<file path="config.mk">
export PLATFORM = ihp-sg13g2
export DESIGN_NAME = qsys_system_reduzido_nios2_qsys_0_oci_dct_packer
export DESIGN_NICKNAME = d
export VERILOG_FILES = /design/src/rtl/qsys_system_reduzido_nios2_qsys_0_oci_dct_packer.sv
export SDC_FILE = /design/constraint.sdc
export NUM_CORES = 1
export LEC_CHECK = 0
export BUFFER_PORTS_ARGS = -buffer_cell sg13g2_buf_2
export CAP_MARGIN = 0
export CORE_MARGIN = 22
export CORE_UTILIZATION = 40
export CTS_CLUSTER_DIAMETER = 30
export CTS_CLUSTER_SIZE = 5
export DETAILED_ROUTE_END_ITERATION = 8
export GPL_TIMING_DRIVEN = 0
export PLACE_DENSITY = 0.7
export SYNTH_ARGS = -nofsm -noshare
export SYNTH_HDL_FRONTEND = slang
export SYNTH_SLANG_ARGS = --single-unit
export TNS_END_PERCENT = 50
</file>
<file path="constraint.sdc">
create_clock -name clk -period 2.2 [get_ports clk]
set_input_delay 0.44 -clock clk [delete_from_list [all_inputs] [get_ports clk]]
set_output_delay 0.44 -clock clk [all_outputs]
set_load 0.05 [all_outputs]
</file>
<file path="src/rtl/qsys_system_reduzido_nios2_qsys_0_oci_dct_packer.sv">
// Packs 2-bit DCT trace atoms into 15-slot frames and hands them to the trace FIFO.
// Also drives the live accumulator view and the end-of-trace acknowledge.
module qsys_system_reduzido_nios2_qsys_0_oci_dct_packer #(
   parameter int ATOM_W = 2,
   parameter int SLOTS  = 15,
   parameter int CNT_W  = 4
) (
   input  logic                      clk,
   input  logic                      reset_n,
   input  logic                      atom_valid,
   input  logic [ATOM_W-1:0]         atom,
   input  logic                      flush,
   input  logic                      test_ending,
   input  logic                      frame_ready,
   output logic                      frame_valid,
   output logic [ATOM_W*SLOTS-1:0]   frame_buffer,
   output logic [CNT_W-1:0]          frame_count,
   output logic [ATOM_W*SLOTS-1:0]   dct_buffer,
   output logic [CNT_W-1:0]          dct_count,
   output logic                      overflow,
   output logic [7:0]                drop_count,
   output logic                      test_has_ended
);

   logic                      flush_pending;
   logic                      end_latched;
   logic                      test_ending_reg;

   logic                      full;
   logic                      free;
   logic                      xfer;
   logic                      take;
   logic                      accept;
   logic                      drop;
   logic                      te_rise;
   logic [CNT_W-1:0]          wr_idx;
   logic [CNT_W-1:0]          accept_cnt;
   logic [CNT_W-1:0]          count_next;
   logic [ATOM_W*SLOTS-1:0]   base_buffer;
   logic [ATOM_W*SLOTS-1:0]   buffer_next;

   assign full       = (dct_count == CNT_W'(SLOTS));
   assign free       = !frame_valid || frame_ready;
   assign xfer       = free && (full || (flush_pending && dct_count != '0));
   assign take       = atom_valid && !end_latched;
   assign accept     = take && (!full || xfer);
   assign drop       = take && full && !xfer;
   assign te_rise    = test_ending && !test_ending_reg;
   assign accept_cnt = {{(CNT_W-1){1'b0}}, accept};

   // A transferring frame leaves an empty accumulator, so a same-cycle atom lands in slot 0.
   assign base_buffer = xfer ? '0 : dct_buffer;
   assign wr_idx      = xfer ? '0 : dct_count;
   assign count_next  = xfer ? accept_cnt : dct_count + accept_cnt;

   genvar gi;
   generate
      for (gi = 0; gi < SLOTS; gi++) begin : g_slot
         assign buffer_next[gi*ATOM_W +: ATOM_W] =
            (accept && wr_idx == CNT_W'(gi)) ? atom : base_buffer[gi*ATOM_W +: ATOM_W];
      end
   endgenerate

   always_ff @(posedge clk or negedge reset_n) begin
      if (!reset_n) begin
         frame_valid     <= 1'b0;
         frame_buffer    <= '0;
         frame_count     <= '0;
         dct_buffer      <= '0;
         dct_count       <= '0;
         overflow        <= 1'b0;
         drop_count      <= '0;
         test_has_ended  <= 1'b0;
         flush_pending   <= 1'b0;
         end_latched     <= 1'b0;
         test_ending_reg <= 1'b0;
      end else begin
         test_ending_reg <= test_ending;
         if (te_rise)
            end_latched <= 1'b1;

         // An empty accumulator simply retires a pending flush without emitting a frame.
         flush_pending <= flush || te_rise || (flush_pending && !xfer && dct_count != '0);

         if (xfer) begin
            frame_buffer <= dct_buffer;
            frame_count  <= dct_count;
            frame_valid  <= 1'b1;
         end else if (frame_ready) begin
            frame_valid  <= 1'b0;
         end

         dct_buffer <= buffer_next;
         dct_count  <= count_next;

         if (drop) begin
            overflow <= 1'b1;
            if (drop_count != 8'hFF)
               drop_count <= drop_count + 8'd1;
         end

         if (end_latched && dct_count == '0 && !flush_pending && !frame_valid)
            test_has_ended <= 1'b1;
      end
   end

endmodule

</file>
Yosys cells after proc, flatten, opt, wreduce, memory -nomap -nowiden
Cells that the tools add are included.
{"block": "totals", "register_bits": 82, "inputBits": 8, "output_inout_bits": 79, "elab_cells": 121}
{"block": "op_classes", "n_addsub": 2, "n_eq_ne": 16, "mux": 20, "reduce_logical": 58}
{"operator": "4-bit == test (second input constant)", "count": 8}
{"operator": "2-bit nonzero test", "count": 16}
{"operator": "2-bit two-way mux", "count": 15}
{"operator": "30-bit two-way mux", "count": 1}
{"operator": "1-bit logical AND", "count": 27}
{"operator": "4-bit by 3-bit == test with 1-bit output (second input constant)", "count": 4}
{"operator": "8-bit by 1-bit adder with 8-bit output (second input constant)", "count": 1}
{"operator": "4-bit by 2-bit == test with 1-bit output (second input constant)", "count": 2}
{"operator": "4-bit logical NOT", "count": 2}
{"operator": "4-bit two-way mux", "count": 2}
{"operator": "8-bit inequality test (second input constant)", "count": 1}
{"operator": "1-bit logical NOT", "count": 6}
{"operator": "1-bit logical OR", "count": 5}
{"operator": "4-bit by 1-bit adder with 4-bit output", "count": 1}
{"operator": "4-bit by 1-bit == test with 1-bit output (second input constant)", "count": 1}
{"operator": "4-bit nonzero test", "count": 1}
{"operator": "1-bit two-way mux", "count": 2}
{"operator": "2-bit AND reduction", "count": 1}

Depth between registers and ports, before layout
Gate-level depths: netlist (run 1).
{"block": "logic_depth", "ltp_word": 8, "ltp_mapped": 8, "depth_no_buf": 5}

Worst setup path before layout (run 1)
OpenSTA, ideal clock, no wires.
{"block": "synth_timing", "path_type": "input to register", "from": "in atom_valid", "to": "reg drop_count[3]", "setup_ps": 130, "t_arrival_ps": 1250, "t_required_ps": 2070, "setup_slack_ps": 820, "cell_stages": 5, "n_path_buf": 0, "cell_sequence": "nor2b_2 nand4_1 a21oi_2 nand4_1 xnor2_1"}
{"block": "synth_via", "elab_chain_cells": 4}
{"element": "start: declaration", "line_no": "10", "text": "input logic atom_valid,"}
{"element": "1-bit logical AND", "line_no": "45", "text": "assign take = atom_valid && !end_latched;"}
{"element": "1-bit logical AND (2 in series)", "line_no": "47", "text": "assign drop = take && full && !xfer;"}
{"element": "2-bit AND reduction (no line)"}
{"element": "end signal: assignment", "line_no": "99", "text": "drop_count <= drop_count + 8'd1;"}
{"element": "end: declaration", "line_no": "21", "text": "output logic [7:0] drop_count,"}
No other way between the ends.
A chain may end at the register's enable or synchronous reset.

Worst setup path after layout (run 1)
{"block": "layout_timing", "from": "reg dct_count[1]", "to": "reg frame_buffer[3]"}
{"block": "layout_via", "elab_chain_cells": 4, "elab_cells_between_ends": 5, "cone_classes": "eq/ne: 1; reduce/logical: 4"}
{"element": "start: declaration", "line_no": "19", "text": "output logic [CNT_W-1:0] dct_count,"}
{"element": "start signal: assignment", "line_no": "94", "text": "dct_count <= count_next;"}
{"element": "4-bit nonzero test", "line_no": "44", "text": "assign xfer = free && (full || (flush_pending && dct_count != '0));"}
{"element": "1-bit logical AND", "line_no": "44"}
{"element": "1-bit logical OR *", "line_no": "44"}
{"element": "1-bit logical AND *", "line_no": "44"}
{"element": "end signal: assignment", "line_no": "86", "text": "frame_buffer <= dct_buffer;"}
{"element": "end: declaration", "line_no": "16", "text": "output logic [ATOM_W*SLOTS-1:0] frame_buffer,"}
Every way passes the cells marked *; elsewhere a longest branch is shown, timed or not.

==> results of run 1 <==
==> routing by layer <==
metal   part of all wire  vias to the layer above  GRT usage
Metal2              0.51                     1223      0.151
Metal3              0.47                       37      0.105
Metal5                 0                        -          0
Metal1                 -                     1390          -
Metal4             0.015                        0          0
==> placed cells by master (no fill, tap or decap) <==
cell      netlist  routed
buf_2           1      87
dfrbpq_1       82      82
nand2_1        39      39
mux2_1         37      37
buf_1           7      35
a21oi_1        35      35
nand2b_1       26      26
buf_8           3      19
inv_1           3      17
and2_1         16      16
nand3_1        11      11
o21ai_1         8       8
nor2_1          6       6
xnor2_1         5       5
nor3_1          4       4
nand4_1         4       4
nor2b_1         4       4
buf_4           2       3
and4_1          2       2
nor2b_2         2       2
nand3b_1        2       2
and3_1          2       2
or2_1           1       1
nor2_2          1       1
or3_1           1       1
a21oi_2         1       1
a22oi_1         1       1
xor2_1          1       1
==> area by class of cell <==
type	count	area share
timing repair buffer	114	0.125
multi-input combinational	209	0.284
buffer	13	0.0203
clock buffer	17	0.0497
sequential	82	0.510
clock inverter	14	0.00967
inverter	3	0.00207
==> cells by family after synthesis <==
family,share of synthesized area
AND/OR/NAND/NOR,0.165
buffers and inverters,0.0274
multiplexers,0.104
XOR/XNOR,0.0135
AO/OA/AOI/OAI,0.0646
flip-flops,0.625
==> path summary, 6_finish.rpt <==
kind / start / end / slack, ns
hold / removal: test_ending / test_ending_reg / 0.20
hold reg to reg: overflow / overflow / 0.28
max in group asynchronous: reset_n / drop_count[1] / 1.13
setup reg to reg: dct_count[1] / frame_buffer[3] / 0.48
min in group asynchronous: reset_n / frame_buffer[29] / 0.49
setup / recovery: dct_count[1] / frame_buffer[3] / 0.48
==> where the power goes <==
part           switching [mW]  total [mW]  internal [mW]
Sequential             0.0196        2.09           2.07
Combinational           0.181       0.283          0.102
Clock                   0.403       0.971          0.567
Total                   0.604        3.35           2.74
==> through the flow <==
stage	cells	setup slack [ns]	instance area, um^2
final	452	0.478	7880
after global routing	452	0.379	7880
after CTS	452	0.487	7880
after detailed placement	421	0.434	7410
after global placement	393	0.511	7210
after floorplan	307	0.820	6430
==> synthesized netlist by cell type, types with 2 or more instances <==
cell type	count
dfrbpq_1	82
nand2_1	39
mux2_1	37
a21oi_1	35
nand2b_1	26
and2_1	16
nand3_1	11
o21ai_1	8
buf_1	7
nor2_1	6
xnor2_1	5
nand4_1	4
nor2b_1	4
nor3_1	4
buf_8	3
inv_1	3
and3_1	2
and4_1	2
buf_4	2
nand3b_1	2
nor2b_2	2
==> run metrics, run 1 <==
outcome complete, but fails checks; failing checks fanout limit; GRT Total Usage 0.0628; antenna violations before repair 0; CP dominant cell by count buf_1; Die X 171 um; WL/cell 29.4 um; worst-path fanout max 8; DRT antenna net count 0; TritonCTS Buffers 17; Detail Route Metal3 WL 6270 um; WP buf/inv 4; synth-to-layout area growth 22.6%; synth top area cells dfrbpq_1, mux2_1, a21oi_1; Final Max Slew Viols 0; CP arrival about 1.9 ns; Die Span Y 171 um; num rows 33; Metal2 wire length 6840 um; fin crit share 0.783; Placeable Area 15700 um^2; Primary FF master, synth dfrbpq_1; Hold Path Stages 1; Port Buf Inserts 86; total gr overflow 0; Inserted Diodes 0; syn_nets about 320; Fill cells 884; post-synth top area share 0.625; setup TNS 0 ns; Max VDD drop 7750 uV; crit path capture type flip-flop; Multi-input gate area 2240 um^2; Max Root-Sink Buffers 2; Tightest Hold Check Type in2reg; max_slew headroom 0.839; gpl congestion 0.527; max-fanout violation count 1; worst-margin pin slew 0.404 ns; Synth area leader dfrbpq_1; post-synthesis cell area 6430 um^2; Starting DRT DRC Count 107; Worst-Skew Late Latency between 0.3 and 0.4 ns; Distinct cells, synth 28; Residual DRC 0; Final Core Density 0.500; average size of a mapped cell roughly 21 um^2; vias per cell 5.86; drt pass-1 iters 4; num tapcells 0; CTS tree built; clock sink count 82; vias in the first global route 2909; routed vias 2650; CTS H-tree lvls 4; routed wire length on Metal4 approximately 200 um; crit path cell chain buf_1 -> and4_1 -> o21ai_1 -> nand2b_1 -> buf_4 -> buf_8 -> buf_1 -> mux2_1; total power draw 3.35 mW; Reg clk slew, reported paths roughly 0.030 ns; Worst Path Required 2.42 ns; Hold WS 0.200 ns; CTS root buf buf_4; Synth warnings 1; worst-case reg-to-reg path depth 8; Resized cells post-CTS 0; postcts setup bufs 0; f_max 0.581 GHz; Worst Skew 0.00643 ns; boundary pin count 87; drt total wl 13300 um; CP max stage cell o21ai_1; power per cell area 425 nW/um^2; share of layout cells above drive strength 1 0.250; Initial Utilization 0.408; Sequential Area between 4000 and 5000 um^2; CP peak stage delay 0.33 ns; largest net degree at the start of global routing 17; Critical Path Stages 8; Max Cap Violations 0; Nets 448; cts hold-fix bufs 0; final setup vio count 0; global-route wire length before repair around 20000 um; P_leak 538 nW; Seq/Total Area, Yosys 0.625; Synth Instances 307; die footprint 29200 um^2; final hold violation count 0; Final Critical Period roughly 1.7 ns; worst setup path category reg2reg; Largest regs dct_buffer (30), frame_buffer (30), drop_count (8); dpl hpwl roughly 11000 um; RSZ-0062 raised after global routing no; top cell family by delay on the critical path buffers and inverters; number of synthesized register bits 82; crit start category flip-flop
(Power assumes the default switching activity.)
==> run 2, diff against run 1 <==
--- a/config.mk
+++ b/config.mk
@@ -13,7 +13,7 @@
 export CTS_CLUSTER_SIZE = 5
 export DETAILED_ROUTE_END_ITERATION = 8
 export GPL_TIMING_DRIVEN = 0
-export PLACE_DENSITY = 0.7
+export PLACE_DENSITY = 0.73
 export SYNTH_ARGS = -nofsm -noshare
 export SYNTH_HDL_FRONTEND = slang
 export SYNTH_SLANG_ARGS = --single-unit
==> constraint.sdc (replaced) <==
create_clock -name clk -period 1.5 [get_ports clk]
set_input_delay 0.3 -clock clk [delete_from_list [all_inputs] [get_ports clk]]
set_output_delay 0.3 -clock clk [all_outputs]
set_load 0.05 [all_outputs]
==> run 2 against run 1 <==
Net effect: the run still ends with fanout limit unresolved; first-iteration DRC count grew 6.5%; clock power grew 47%; setup slack lost 0.40 ns; via count grew 0.49%; sequential share of layout area shrank 0.48 points; routed wire length grew 1.4%; final cell count grew 1.3%; sequential cell count is the same; register-to-register slack lost 0.40 ns; combinational power grew 50%; critical path type unchanged; critical endpoint is now frame_buffer[26]; largest power group unchanged.
==> run metrics, run 2 (synthesized netlist as in run 1, its figures left out) <==
Metal2 Use GR 0.157 (was 0.151); worst-path fanout max 8 (unchanged); Top Usage Layer GRT Metal2 (unchanged); crit path cell chain buf_2 -> and4_1 -> o21ai_1 -> nand2b_1 -> buf_4 -> buf_8 -> buf_2 -> mux2_1 (was buf_1 -> and4_1 -> o21ai_1 -> nand2b_1 -> buf_4 -> buf_8 -> buf_1 -> mux2_1); crit path capture type flip-flop (unchanged); Inserted Diodes 0 (unchanged); WL/cell 29.4 um (about the same); placed inst area 7410 um^2 (unchanged); Largest regs dct_buffer (30), frame_buffer (30), drop_count (8) (unchanged); final setup vio count 0 (unchanged); Reg clk slew, reported paths 0.04 ns (was 0.03 ns); Die Span Y 171 um (unchanged); Worst Path Required 1.72 ns (was 2.42 ns); Fill cells 898 (was 884); Max Root-Sink Buffers 2 (unchanged); vias in the first global route 2903 (was 2909); GRT Total Usage 0.0637 (was 0.0628); share of layout cells above drive strength 1 0.271 (was 0.250); CP peak stage delay 0.21 ns (was 0.33 ns); outcome complete, but fails checks (unchanged); gpl congestion 0.529 (was 0.527); CP max stage cell o21ai_1 (unchanged); Final Max Slew Viols 0 (unchanged); Placeable Area 15700 um^2 (unchanged); dpl hpwl 10500 um (about the same); drt pass-1 iters 4 (unchanged); boundary pin count 87 (unchanged); TritonCTS Buffers 17 (unchanged); CP arrival 1.65 ns (was 1.94 ns); crit start category flip-flop (unchanged); clock sink count 82 (unchanged); commonest non-fill, non-tap cell in the layout buf_2 (unchanged); Nets 454 (was 448); final instance area 7950 um^2 (was 7880 um^2); DRT antenna net count 0 (unchanged); Die X 171 um (unchanged); num rows 33 (unchanged); power per cell area 619 nW/um^2 (was 425 nW/um^2); setup ws final 0.0732 ns (was 0.478 ns); routed vias 2663 (was 2650); failing checks fanout limit (unchanged); Max VDD drop 8570 uV (was 7750 uV); CTS H-tree lvls 4 (unchanged); Metal4 usage in global routing 0 (unchanged); drt total wl 13500 um (was 13300 um); cts hold-fix bufs 0 (unchanged); Final Critical Period 1.43 ns (was 1.72 ns); Starting DRT DRC Count 114 (was 107); num tapcells 0 (unchanged); cell total after placement 421 (unchanged); final hold violation count 0 (unchanged); Worst Skew 0.00425 ns (was 0.00643 ns); Residual DRC 0 (unchanged); P_leak 534 nW (was 538 nW); Tightest Hold Check Type in2reg (unchanged); Initial Utilization 0.408 (unchanged); synth-to-layout area growth 23.7% (was 22.6%); die footprint 29200 um^2 (unchanged); total gr overflow 0 (unchanged); global-route wire length before repair 20500 um (was 20400 um); Hold WS 0.0635 ns (was 0.200 ns); largest net degree at the start of global routing 17 (unchanged); Port Buf Inserts 86 (unchanged); GRT Metal3 Usage 0.103 (was 0.105); Worst-Skew Late Latency 0.34 ns (about the same); CP dominant cell by count buf_2 (was buf_1); setup slack at placement -0.194 ns (was 0.434 ns); vias per cell 5.81 (was 5.86); Non-Filler Instances 458 (was 452); antenna violations before repair 0 (unchanged); max_slew headroom 0.875 (was 0.839); f_max 0.701 GHz (was 0.581 GHz); most frequent cells in the layout buf_2, dfrbpq_1, nand2_1 (unchanged); max-fanout violation count 1 (unchanged); fin crit share 0.951 (was 0.783); CTS root buf buf_4 (unchanged); RSZ-0062 raised after global routing no (unchanged); CTS tree built (unchanged); Max Cap Violations 0 (unchanged); worst-margin pin slew 0.315 ns (was 0.404 ns); worst setup path category reg2reg (unchanged)
-- run 2: cell count changes in the layout (fill, tap and decap cells not counted), sizes merged --
cell / before / now
buf: 144 / 150
-- run 2: metrics by stage --
step	utilization	power, mW	setup TNS, ns
2_1_floorplan	-	3.36	0
3_3_place_gp	0.458	3.50	-1.63
3_5_place_dp	0.471	3.52	-7.23
4_1_cts	0.503	4.95	0
5_1_grt	0.505	5.07	0
6_report	0.505	4.92	0
-- run 2: path summary, 6_finish.rpt --
check                             start               end  slack [ns]  cells after the start
setup / recovery           dct_count[1]  frame_buffer[26]        0.07                      8
max in group asynchronous       reset_n     drop_count[7]        0.57                      4
hold reg to reg                overflow          overflow        0.28                      1
min in group asynchronous       reset_n  frame_buffer[29]        0.35                      2
hold / removal              test_ending   test_ending_reg        0.06                      1
setup reg to reg           dct_count[1]  frame_buffer[26]        0.07                      8
-- run 2: timing repair --
| action | 4_1_cts | 5_1_grt |
|---|---|---|
| setup endpoints to repair | 46 | 49 |
| gates resized for setup | 8 | 3 |
| pin swaps | 1 | 3 |
| setup buffers | 2 | 5 |
-- run 2: metal layers --
metal   routed length, um  vias up
Metal1                  -     1399
Metal2               7180     1237
Metal3               6140       27
Metal4                168        0
Metal5                  0        -
-- run 2: area by class of cell --
type	instances	area, um^2	share of cell area
Sequential cell	82	4020	0.505
Multi-Input combinational cell	209	2240	0.282
Timing Repair Buffer	121	1060	0.133
Clock buffer	17	392	0.0493
Buffer	12	152	0.0192
Clock inverter	14	76.2	0.00958
Inverter	3	16.3	0.00205
-- run 2: critical path, delay by kind of cell (launching register included) --
family          cells  cell delay (ns)
compound gates      1             0.21
simple gates        2             0.24
flops               1             0.19
buf+inv             4             0.49
mux                 1             0.19
-- run 2: where the power goes --
group | internal, mW | switching [mW] | total, mW
Sequential | 3.04 | 0.0298 | 3.07
Combinational | 0.159 | 0.266 | 0.425
Clock | 0.832 | 0.593 | 1.43
==> run 3, diff against run 2 <==
--- a/config.mk
+++ b/config.mk
@@ -13,7 +13,7 @@
 export CTS_CLUSTER_SIZE = 5
 export DETAILED_ROUTE_END_ITERATION = 8
 export GPL_TIMING_DRIVEN = 0
-export PLACE_DENSITY = 0.73
+export PLACE_DENSITY = 0.7
 export SYNTH_ARGS = -nofsm -noshare
 export SYNTH_HDL_FRONTEND = slang
 export SYNTH_SLANG_ARGS = --single-unit
==> constraint.sdc (replaced) <==
create_clock -name clk -period 1.66 [get_ports clk]
set_input_delay 0.332 -clock clk [delete_from_list [all_inputs] [get_ports clk]]
set_output_delay 0.332 -clock clk [all_outputs]
set_load 0.05 [all_outputs]
==> run 3 against run 2 <==
Net effect: the flow still finishes with violations (fanout limit); die area is the same; total power shrank 9.8%; non-clock buffer count shrank 4; final cell count decreased by 0.87%; first-iteration DRC count fell by 18%; register-to-register slack better by 0.04 ns; critical path type unchanged; largest cell class unchanged.
==> run metrics, run 3 (synthesized netlist as in run 1, its figures left out) <==
outcome complete, but fails checks (unchanged); failing checks fanout limit (unchanged); Final Core Density 0.502 (was 0.505); Max VDD drop 6590 uV (was 8570 uV); CP arrival 1.77 ns (was 1.65 ns); internal power 3.64 mW (was 4.03 mW); vias in the first global route 2924 (was 2903); synth-to-layout area growth 23.1% (was 23.7%); f_max 0.644 GHz (was 0.701 GHz); Worst Path Required 1.88 ns (was 1.72 ns); Nets 450 (was 454); power per cell area 561 nW/um^2 (was 619 nW/um^2); Sw Pwr 801 uW (was 889 uW); most frequent cells in the layout buf_2, dfrbpq_1, nand2_1 (unchanged); worst-margin pin slew 0.359 ns (was 0.315 ns); num tapcells 0 (unchanged); Tightest Hold Check Type in2reg (unchanged); drt pass-1 iters 4 (unchanged); crit path cell chain buf_1 -> or2_1 -> buf_1 -> or3_1 -> nand2b_1 -> buf_4 -> buf_8 -> buf_2 -> mux2_1 (was buf_2 -> and4_1 -> o21ai_1 -> nand2b_1 -> buf_4 -> buf_8 -> buf_2 -> mux2_1); Worst-Skew Late Latency 0.33 ns (was 0.34 ns); share of layout cells above drive strength 1 0.264 (was 0.271); max-fanout violation count 1 (unchanged); die footprint 29200 um^2 (unchanged); Die X 171 um (unchanged); Reg clk slew, reported paths 0.03 ns (was 0.04 ns); Starting DRT DRC Count 93 (was 114); TritonCTS Buffers 17 (unchanged); P_leak 536 nW (was 534 nW); Sequential Area 4020 um^2 (unchanged); routed vias 2661 (was 2663); worst setup path category reg2reg (unchanged); CTS H-tree lvls 4 (unchanged); Sw Ratio 0.180 (was 0.181); Fill cells 883 (was 898); CP max stage cell or3_1 (was o21ai_1); cts hold-fix bufs 0 (unchanged); largest net degree at the start of global routing 17 (unchanged); Port Buf Inserts 86 (unchanged); crit start category flip-flop (unchanged); max_slew headroom 0.857 (was 0.875); total gr overflow 0 (unchanged); dpl hpwl 10500 um (about the same); worst-case reg-to-reg path depth 9 (was 8); Hold Path Stages 1 (unchanged); antenna violations before repair 0 (unchanged); Gate power share 0.086 (about the same); CP peak stage delay 0.20 ns (was 0.21 ns); WL/cell 29.4 um (about the same); Max Cap Violations 0 (unchanged); top cell family by delay on the critical path buffers and inverters (unchanged); drt total wl 13400 um (was 13500 um); commonest non-fill, non-tap cell in the layout buf_2 (unchanged); GRT Metal3 Usage 0.105 (was 0.103); CP dominant cell by count buf_1 (was buf_2); clock sink count 82 (unchanged); CTS root buf buf_4 (unchanged); worst-path fanout max 8 (unchanged); Worst Skew 0.00313 ns (was 0.00425 ns); clock share of power 0.289 (was 0.290); crit path capture type flip-flop (unchanged); final setup vio count 0 (unchanged); Placeable Area 15700 um^2 (unchanged); Max Root-Sink Buffers 2 (unchanged); Final Critical Period 1.55 ns (was 1.43 ns); RSZ-0062 raised after global routing no (unchanged); CTS tree built (unchanged); sequential power share 0.625 (was 0.624); Die Span Y 171 um (unchanged); fin crit share 0.935 (was 0.951); num rows 33 (unchanged); Largest regs dct_buffer (30), frame_buffer (30), drop_count (8) (unchanged); final hold violation count 0 (unchanged); Metal4 usage in global routing 0 (unchanged); Initial Utilization 0.408 (unchanged); WP buf/inv 5 (was 4); Residual DRC 0 (unchanged); Critical Path Stages 9 (was 8); boundary pin count 87 (unchanged); Multi-input gate area 2240 um^2 (about the same); vias per cell 5.86 (was 5.81); Top Usage Layer GRT Metal2 (unchanged); final instance area 7910 um^2 (was 7950 um^2); global-route wire length before repair 20500 um (about the same); GRT Total Usage 0.0631 (was 0.0637); Metal2 Use GR 0.152 (was 0.157); DRT antenna net count 0 (unchanged); placed inst area 7410 um^2 (unchanged); Final Max Slew Viols 0 (unchanged); gpl congestion 0.527 (was 0.529); Inserted Diodes 0 (unchanged)
[run 3: metrics by stage]
| step | setup TNS [ns] | total power [mW] | cells | hold WS, ns | setup WS (ns) |
|---|---|---|---|---|---|
| after floorplan | 0 | 3.04 | 307 | 0.291 | 0.325 |
| after global placement | 0 | 3.16 | 393 | 0.274 | 0.0793 |
| after detailed placement | -0.353 | 3.18 | 421 | 0.278 | -0.0401 |
| after CTS | 0 | 4.47 | 454 | 0.0792 | 0.0347 |
| after global routing | 0 | 4.57 | 454 | 0.0619 | 0.00482 |
| final | 0 | 4.44 | 454 | 0.0928 | 0.108 |
[run 3: path summary, 6_finish.rpt]
check                               start               end  slack (ns)
max reg2reg                  dct_count[1]   frame_buffer[3]        0.11
min reg2reg                test_has_ended    test_has_ended        0.28
max in group asynchronous         reset_n     drop_count[1]        0.69
min in group asynchronous         reset_n  frame_buffer[29]        0.38
max                          dct_count[1]   frame_buffer[3]        0.11
min                           test_ending   test_ending_reg        0.09
[run 3: layout make-up]
| class | count | area share |
|---|---|---|
| Multi-Input combinational cell | 209 | 0.283 |
| Inverter | 3 | 0.00206 |
| Clock buffer | 17 | 0.0495 |
| Clock inverter | 14 | 0.00963 |
| Buffer | 13 | 0.0202 |
| Timing Repair Buffer | 116 | 0.127 |
| Sequential cell | 82 | 0.508 |
[run 3: power groups by stage]
stage	Combinational (mW)	Clock, mW	Sequential, mW
after floorplan	0.134	0	2.91
after global placement	0.353	0	2.81
after detailed placement	0.379	0	2.80
after CTS	0.383	1.31	2.78
after global routing	0.406	1.38	2.78
final	0.381	1.29	2.77
[run 3: worst reg2reg max path, delay by kind of cell (launching register included)]
kind / cells / stage delay (ns)
mux: 1 / 0.19
buf+inv: 5 / 0.66
flops: 1 / 0.19
simple gates: 3 / 0.40
[run 3: per-layer routing]
metal / vias to the layer above / share of wire / wire length [um]
Metal5: - / 0 / 0
Metal4: 0 / 0.013 / 176
Metal3: 40 / 0.47 / 6240
Metal2: 1230 / 0.52 / 6950
Metal1: 1391 / - / -
[run 3: timing repair]
action	in CTS	in global routing
setup buffers	2	0
pin swaps	1	0
resized for setup	0	7
setup endpoints to repair	32	40
cloned	0	0
hold endpoints to repair	0	0
